**config.mk**
```make
export PLATFORM = asap7
export DESIGN_NAME = ch_announce_tx_flat
export DESIGN_NICKNAME = d
export VERILOG_FILES = /design/src/rtl/ch_announce_tx_if.sv /design/src/rtl/ch_announce_tx.sv /design/src/flat_wrapper.sv
export SDC_FILE = /design/constraint.sdc
export NUM_CORES = 1
export LEC_CHECK = 0
export ABC_AREA = 1
export BUFFER_PORTS_ARGS = -buffer_cell BUFx2_ASAP7_75t_R
export CAP_MARGIN = 20
export CORE_AREA = 1 1 13 13.2
export CORNER = TC
export DETAILED_ROUTE_END_ITERATION = 8
export DIE_AREA = 0 0 14 14.2
export PLACE_DENSITY_LB_ADDON = 0.05
export SLEW_MARGIN = 15
export SYNTH_ARGS = -nofsm -noshare
export SYNTH_HDL_FRONTEND = slang
export SYNTH_SLANG_ARGS = --single-unit
```
**constraint.sdc**
```tcl
# times in ps, capacitances in fF
create_clock -name clk -period 350 [get_ports clk]
set_input_delay 70 -clock clk [delete_from_list [all_inputs] [get_ports clk]]
set_output_delay 70 -clock clk [all_outputs]
set_load 1 [all_outputs]
```
**src/rtl/ch_announce_tx_if.sv**
```systemverilog
// Transmit link for the CH-advertisement stream.
// Handshake: a word transfers on every rising clk edge where tx_valid and
// tx_ready are both high. While tx_valid is high and tx_ready is low, the
// sender holds tx_data and tx_last stable. tx_data is zero whenever tx_valid
// is low. tx_last marks the final word of a packet.
interface ch_announce_tx_if #(
    parameter int WORD_WIDTH = 16
);
    logic [WORD_WIDTH-1:0] tx_data;
    logic                  tx_valid;
    logic                  tx_last;
    logic                  tx_ready;

    modport master (
        output tx_data,
        output tx_valid,
        output tx_last,
        input  tx_ready
    );

    modport slave (
        input  tx_data,
        input  tx_valid,
        input  tx_last,
        output tx_ready
    );
endinterface

```
**src/rtl/ch_announce_tx.sv**
```systemverilog
// Cluster-head announcement transmitter.
// On en_CHA the node's ID, hop count, Q-value and CH limit are captured.
// The block then waits a seeded backoff and streams a five-word
// advertisement (header, ID, hops, Q, limit) over the tx link.
// HB_reset abandons any packet in flight. All outputs come straight from
// flops, so there is no path from tx_ready or en_CHA to an output.
module ch_announce_tx #(
    parameter int                    WORD_WIDTH    = 16,
    parameter int                    BACKOFF_WIDTH = 8,
    parameter logic [WORD_WIDTH-1:0] MSG_TYPE_CH   = 16'h0003
) (
    input  logic                     clk,
    input  logic                     nrst,
    input  logic                     en_CHA,
    input  logic                     HB_reset,
    input  logic [WORD_WIDTH-1:0]    node_ID,
    input  logic [WORD_WIDTH-1:0]    node_Hops,
    input  logic [WORD_WIDTH-1:0]    node_QValue,
    input  logic [WORD_WIDTH-1:0]    HB_CHlimit,
    input  logic [BACKOFF_WIDTH-1:0] backoff_seed,
    ch_announce_tx_if.master         tx,
    output logic                     busy,
    output logic                     done,
    output logic [1:0]               dbg_state
);

    typedef enum logic [1:0] {
        S_IDLE    = 2'd0,
        S_BACKOFF = 2'd1,
        S_SEND    = 2'd2,
        S_DONE    = 2'd3
    } state_t;

    state_t                   state;
    logic [BACKOFF_WIDTH-1:0] cnt;
    logic [2:0]               idx;
    logic [2:0]               idx_next;

    // Fields captured at the start edge; later input changes do not leak in.
    logic [WORD_WIDTH-1:0]    id_q;
    logic [WORD_WIDTH-1:0]    hops_q;
    logic [WORD_WIDTH-1:0]    qval_q;
    logic [WORD_WIDTH-1:0]    limit_q;

    // Registered copies of the link outputs.
    logic [WORD_WIDTH-1:0]    data_r;
    logic                     valid_r;
    logic                     last_r;
    logic                     busy_r;
    logic                     done_r;

    logic [WORD_WIDTH-1:0]    pkt [5];

    assign idx_next = idx + 3'd1;

    // Packet layout, indexed by word position.
    always_comb begin
        pkt[0] = MSG_TYPE_CH;
        pkt[1] = id_q;
        pkt[2] = hops_q;
        pkt[3] = qval_q;
        pkt[4] = limit_q;
    end

    // Main FSM; outputs are computed alongside each transition so they are
    // valid in the same cycle the new state is.
    always_ff @(posedge clk or negedge nrst) begin
        if (!nrst) begin
            state   <= S_IDLE;
            cnt     <= '0;
            idx     <= '0;
            id_q    <= '0;
            hops_q  <= '0;
            qval_q  <= '0;
            limit_q <= '0;
            data_r  <= '0;
            valid_r <= 1'b0;
            last_r  <= 1'b0;
            busy_r  <= 1'b0;
            done_r  <= 1'b0;
        end else begin
            done_r <= 1'b0;
            if (HB_reset) begin
                // Abort wins over start and over a pending handshake.
                state   <= S_IDLE;
                cnt     <= '0;
                idx     <= '0;
                data_r  <= '0;
                valid_r <= 1'b0;
                last_r  <= 1'b0;
                busy_r  <= 1'b0;
            end else begin
                case (state)
                    S_IDLE: begin
                        if (en_CHA) begin
                            id_q    <= node_ID;
                            hops_q  <= node_Hops;
                            qval_q  <= node_QValue;
                            limit_q <= HB_CHlimit;
                            cnt     <= backoff_seed;
                            busy_r  <= 1'b1;
                            state   <= S_BACKOFF;
                        end
                    end
                    S_BACKOFF: begin
                        // A zero seed still spends one cycle here.
                        if (cnt == '0) begin
                            idx     <= '0;
                            data_r  <= MSG_TYPE_CH;
                            valid_r <= 1'b1;
                            last_r  <= 1'b0;
                            state   <= S_SEND;
                        end else begin
                            cnt <= cnt - 1'b1;
                        end
                    end
                    S_SEND: begin
                        if (valid_r && tx.tx_ready) begin
                            if (idx < 3'd4) begin
                                idx    <= idx_next;
                                data_r <= pkt[idx_next];
                                last_r <= (idx_next == 3'd4);
                            end else begin
                                idx     <= '0;
                                data_r  <= '0;
                                valid_r <= 1'b0;
                                last_r  <= 1'b0;
                                done_r  <= 1'b1;
                                state   <= S_DONE;
                            end
                        end
                    end
                    S_DONE: begin
                        busy_r <= 1'b0;
                        state  <= S_IDLE;
                    end
                    default: begin
                        state   <= S_IDLE;
                        data_r  <= '0;
                        valid_r <= 1'b0;
                        last_r  <= 1'b0;
                        busy_r  <= 1'b0;
                    end
                endcase
            end
        end
    end

    assign tx.tx_data  = data_r;
    assign tx.tx_valid = valid_r;
    assign tx.tx_last  = last_r;
    assign busy        = busy_r;
    assign done        = done_r;
    assign dbg_state   = state;

endmodule
```
**src/flat_wrapper.sv**
```systemverilog
// flat-port wrapper written by rule: the top's interface ports become plain ports
module ch_announce_tx_flat 
#(
    parameter int                    WORD_WIDTH    = 16,
    parameter int                    BACKOFF_WIDTH = 8,
    parameter logic [WORD_WIDTH-1:0] MSG_TYPE_CH   = 16'h0003
)
  (clk, nrst, en_CHA, HB_reset, node_ID, node_Hops, node_QValue, HB_CHlimit, backoff_seed, busy, done, dbg_state, tx_tx_data, tx_tx_valid, tx_tx_last, tx_tx_ready);
  ch_announce_tx_if #(.WORD_WIDTH(WORD_WIDTH)) tx_i ();
  input  logic clk;
  input  logic nrst;
  input  logic en_CHA;
  input  logic HB_reset;
  input  logic [WORD_WIDTH-1:0] node_ID;
  input  logic [WORD_WIDTH-1:0] node_Hops;
  input  logic [WORD_WIDTH-1:0] node_QValue;
  input  logic [WORD_WIDTH-1:0] HB_CHlimit;
  input  logic [BACKOFF_WIDTH-1:0] backoff_seed;
  output logic busy;
  output logic done;
  output logic [1:0] dbg_state;
  output wire logic [$bits(tx_i.tx_data)-1:0] tx_tx_data;
  output wire logic [$bits(tx_i.tx_valid)-1:0] tx_tx_valid;
  output wire logic [$bits(tx_i.tx_last)-1:0] tx_tx_last;
  input wire logic [$bits(tx_i.tx_ready)-1:0] tx_tx_ready;
  assign tx_tx_data = tx_i.tx_data;
  assign tx_tx_valid = tx_i.tx_valid;
  assign tx_tx_last = tx_i.tx_last;
  assign tx_i.tx_ready = tx_tx_ready;
  ch_announce_tx #(.WORD_WIDTH(WORD_WIDTH), .BACKOFF_WIDTH(BACKOFF_WIDTH), .MSG_TYPE_CH(MSG_TYPE_CH)) u_core (.clk(clk), .nrst(nrst), .en_CHA(en_CHA), .HB_reset(HB_reset), .node_ID(node_ID), .node_Hops(node_Hops), .node_QValue(node_QValue), .HB_CHlimit(HB_CHlimit), .backoff_seed(backoff_seed), .tx(tx_i), .busy(busy), .done(done), .dbg_state(dbg_state));
endmodule
```
==> metrics list <==
- The worst path in the final design needs a cycle of 324 ps, including I/O delays and setup.
- DRC violations left: 0
- Across the run, the number of max-cap violations was 0.
- In this run the deepest clock path goes through 2 buffers.
* Register bit count reported by yosys: 96
- Vias after detailed routing: 5,346
- Dpl ws: 30.6 ps
* Clock Skew: 4.54 ps
- The number of global-route vias before repair came to 5,158.
* Total power: 1.54 mW
* Synthesized cell area: 78.5 um2
- Total grt overflow: 0
- After technology mapping, the gate count stands at 550.
- Data arrival, critical path: 381 ps
* Part of the cycle the worst path needs: 92.5%
- The path class of the tightest hold or removal check is input port to async pin.
- Setup TNS: 0 ps
- After routing the design area is 92.5 um2.
- For the worst setup path, the data required time is 407 ps.
- Setup crit end kind: register
- In this run the worst path has a maximum fanout of 15.
- Layout area overhead: 17.9%
- Violation count after the first detailed-routing iteration: 111
- The die covers 199 um2.
- Clock transition at the registers of the reported paths: 29 ps
- Worst-margin pin slew: 192 ps
* Number of instances resized during post-cts repair: 0
* Hold Vio Cnt, Final: 0
- Y dimension of the die: 14.2 um
- Placed Instance Area: 90.8 um2
- Final Wtd Congestion: 0.555
- Clock Tree Root: BUFx4_ASAP7_75t_R
* Cells after DPL: 812
- Headroom to the max-slew limit came out at 39.8%.
* Leakage component of the power: 59.1 nW
* Number of failing setup endpoints in the final timing report: 0
- Achievable Freq: 3090 MHz
- The number of different library cells used by synthesis comes to 29.
* Initial DRT Pass Iterations: 4
* Largest net degree at the start of global routing: 72
- Final Non-Filler Cells: 828
- Post-detailed-route count of antenna-violating nets: 0
* Core box area: 142 um2
- In this run the power density over the cells is 16,700 nW/um2.
* Post-layout nets: 812
* Number of hold buffers added after CTS: 0
- The first global-routing pass estimated 2.52 mm of wire.
* Clock buffers created by TritonCTS: 9
- Fraction of layout instances using a drive strength above 1: 23.2%
- Fraction of the yosys area taken by sequential cells: 46.4%
- For the worst-skew pair, the clock arrives at the later sink with an insertion delay of 66 ps.
- Dividing the detail-routed via count by the number of cells gives 6.46.
- Critical path startpoint category: register
* Std cell rows: 44
- VDD sags by at most 0.00382 V.
- Top-level I/O count: 99
- Count of filler cells inserted in the layout: 809
- Critical path class: register to register
- Setup fix buffers added after clock tree synthesis: 0
* Combined global-route utilization of all metal layers: 10.0%
- Average cell area after synthesis: 0.143 um2
- Synth warn: 1
- The number of antenna diodes in the final layout is 0.
* Final WL: 1.53 mm
* Number of max-slew violations in the final report: 0
- Effective utilization at floorplan: 55.3%
* Routed wire per std cell: 1.85 um
- Unrepaired setup endpoints after global routing: false
- The die is 14 um wide.
- Summed over all nets, the half-perimeter wirelength after detailed placement is 1.17 mm.
- Counting every sink on the clock net gives 96.
- The worst path meets setup with 26.1 ps of slack.
- Status: completed
- The count of buffers added on input and output ports is 98.
- H-Tree Depth: 3
* CTS tree: done
## worst max-delay path: stages, from the launching register on
cell	delay (ps)
DFFASRHQNx1_ASAP7_75t_R	85
INVx5_ASAP7_75t_R	20
NOR2x2_ASAP7_75t_R	28
NOR2x2_ASAP7_75t_R	31
OAI21x1_ASAP7_75t_R	29
INVx3_ASAP7_75t_R	26
NOR2x2_ASAP7_75t_R	24
NAND2x2_ASAP7_75t_R	45
OAI21x1_ASAP7_75t_R	22
## layout by cell type (no fill, tap or decap), types with 5 or more instances in the layout
| cell type | instances |
|---|---|
| INVx2_ASAP7_75t_R | 6 |
| AOI21x1_ASAP7_75t_R | 30 |
| OAI21x1_ASAP7_75t_R | 66 |
| NAND2x1_ASAP7_75t_R | 36 |
| AO21x1_ASAP7_75t_R | 68 |
| OA21x2_ASAP7_75t_R | 13 |
| BUFx3_ASAP7_75t_R | 9 |
| INVx1_ASAP7_75t_R | 53 |
| AND3x1_ASAP7_75t_R | 22 |
| TIEHIx1_ASAP7_75t_R | 96 |
| NOR2x1_ASAP7_75t_R | 74 |
| OR3x1_ASAP7_75t_R | 14 |
| BUFx2_ASAP7_75t_R | 98 |
| DFFASRHQNx1_ASAP7_75t_R | 96 |
| INVx3_ASAP7_75t_R | 5 |
| BUFx4_ASAP7_75t_R | 9 |
| AND2x2_ASAP7_75t_R | 10 |
## state kept, by name, summed over array words and instances (netlist names)
| name | cells |
|---|---|
| u_core.hops_q | 16 |
| u_core.busy | 1 |
| u_core.done | 1 |
| u_core.tx.tx_valid | 1 |
| u_core.tx.tx_data | 16 |
| u_core.qval_q | 16 |
| u_core.dbg_state | 2 |
| u_core.limit_q | 16 |
| u_core.cnt | 8 |
| u_core.id_q | 16 |
| u_core.tx.tx_last | 1 |
| u_core.idx | 2 |
## layer usage
| metal | routed length (um) | part of all wire [%] | up-vias | track usage (%) |
|---|---|---|---|---|
| M7 | 0 | 0 | - | 0 |
| M6 | 0 | 0 | 0 | 0 |
| M5 | 63 | 4.1 | 0 | 3.50 |
| M4 | 143 | 9.4 | 63 | 2.55 |
| M3 | 704 | 46 | 323 | 18.4 |
| M2 | 617 | 40 | 2896 | 25.0 |
| M1 | - | - | 2064 | - |
## cells in the mapped netlist
master	number	area share, %
DFFASRHQNx1_ASAP7_75t_R	96	46
AO21x1_ASAP7_75t_R	68	7.6
BUFx2_ASAP7_75t_R	15	1.4
AOI22x1_ASAP7_75t_R	3	0.56
INVx3_ASAP7_75t_R	2	0.19
OR3x1_ASAP7_75t_R	14	1.6
NAND2x1_ASAP7_75t_R	36	4.0
XOR2x2_ASAP7_75t_R	4	0.82
AND2x2_ASAP7_75t_R	10	1.1
OAI21x1_ASAP7_75t_R	66	9.8
AOI21x1_ASAP7_75t_R	30	4.5
BUFx6f_ASAP7_75t_R	3	0.56
INVx5_ASAP7_75t_R	1	0.13
AND4x1_ASAP7_75t_R	1	0.13
OA21x2_ASAP7_75t_R	13	1.7
TIEHIx1_ASAP7_75t_R	1	0.056
NOR2x1_ASAP7_75t_R	74	8.3
NOR3x1_ASAP7_75t_R	4	0.82
INVx2_ASAP7_75t_R	6	0.45
NOR2x2_ASAP7_75t_R	4	0.74
BUFx3_ASAP7_75t_R	9	1.0
NAND3x1_ASAP7_75t_R	3	0.61
BUFx4f_ASAP7_75t_R	4	0.59
NAND3x2_ASAP7_75t_R	1	0.37
AOI211x1_ASAP7_75t_R	2	0.45
INVx1_ASAP7_75t_R	53	3.0
INVx4_ASAP7_75t_R	1	0.11
NAND2x2_ASAP7_75t_R	4	0.74
AND3x1_ASAP7_75t_R	22	2.5
## report_power, final
part / switching (mW) / internal [mW] / leakage (nW)
combinational: 0.449 / 0.324 / 41.3
clock: 0.109 / 0.0760 / 2.05
sequential: 0.0959 / 0.487 / 15.8
total: 0.654 / 0.887 / 59.1
## final cells by class
cell class / instances / area (um2) / share of cell area, %
multi-input cells: 359 / 36.2 / 39.2
clock inverters: 4 / 0.321 / 0.347
inverters: 63 / 3.00 / 3.25
repair buffers: 110 / 8.44 / 9.12
flip-flops and latches: 96 / 36.4 / 39.3
tie cells: 96 / 4.20 / 4.54
clock buffers: 12 / 1.37 / 1.48
well taps: 88 / 2.57 / 2.77
## kinds of logic after synthesis
kind of cell | count (synthesis) | synth area share, %
flip-flops | 96 | 46.4
AND/OR/NAND/NOR | 173 | 20.8
other | 1 | 0.0558
AO/OA/AOI/OAI | 182 | 24.5
buffers and inverters | 94 | 7.38
XOR/XNOR | 4 | 0.818
## worst paths after layout
path	endpoint	from	slack, ps	cells past startpoint
max	u_core.idx[1]$_DFFE_PN0P_	u_core.dbg_state[1]$_DFFE_PN0P_	26	8
min	u_core.id_q[1]$_DFFE_PN0P_	nrst	5	1
max reg2reg	u_core.idx[1]$_DFFE_PN0P_	u_core.dbg_state[1]$_DFFE_PN0P_	26	8
min reg2reg	u_core.tx.tx_valid$_DFFE_PN0P_	u_core.tx.tx_valid$_DFFE_PN0P_	59	1
max in group asynchronous	u_core.limit_q[14]$_DFFE_PN0P_	nrst	237	2
min in group clk	u_core.limit_q[11]$_DFFE_PN0P_	HB_CHlimit[11]	19	2
## per-stage QoR
step / hold WS [ps] / util, %
final: 4.67 / 65.3
after global placement: 60.1 / 64.1
after global routing: 4.33 / 65.3
after floorplan: 48.8 / -
after CTS: 3.78 / 65.3
after detailed placement: 60.6 / 64.1
(Power assumes the default switching activity.)
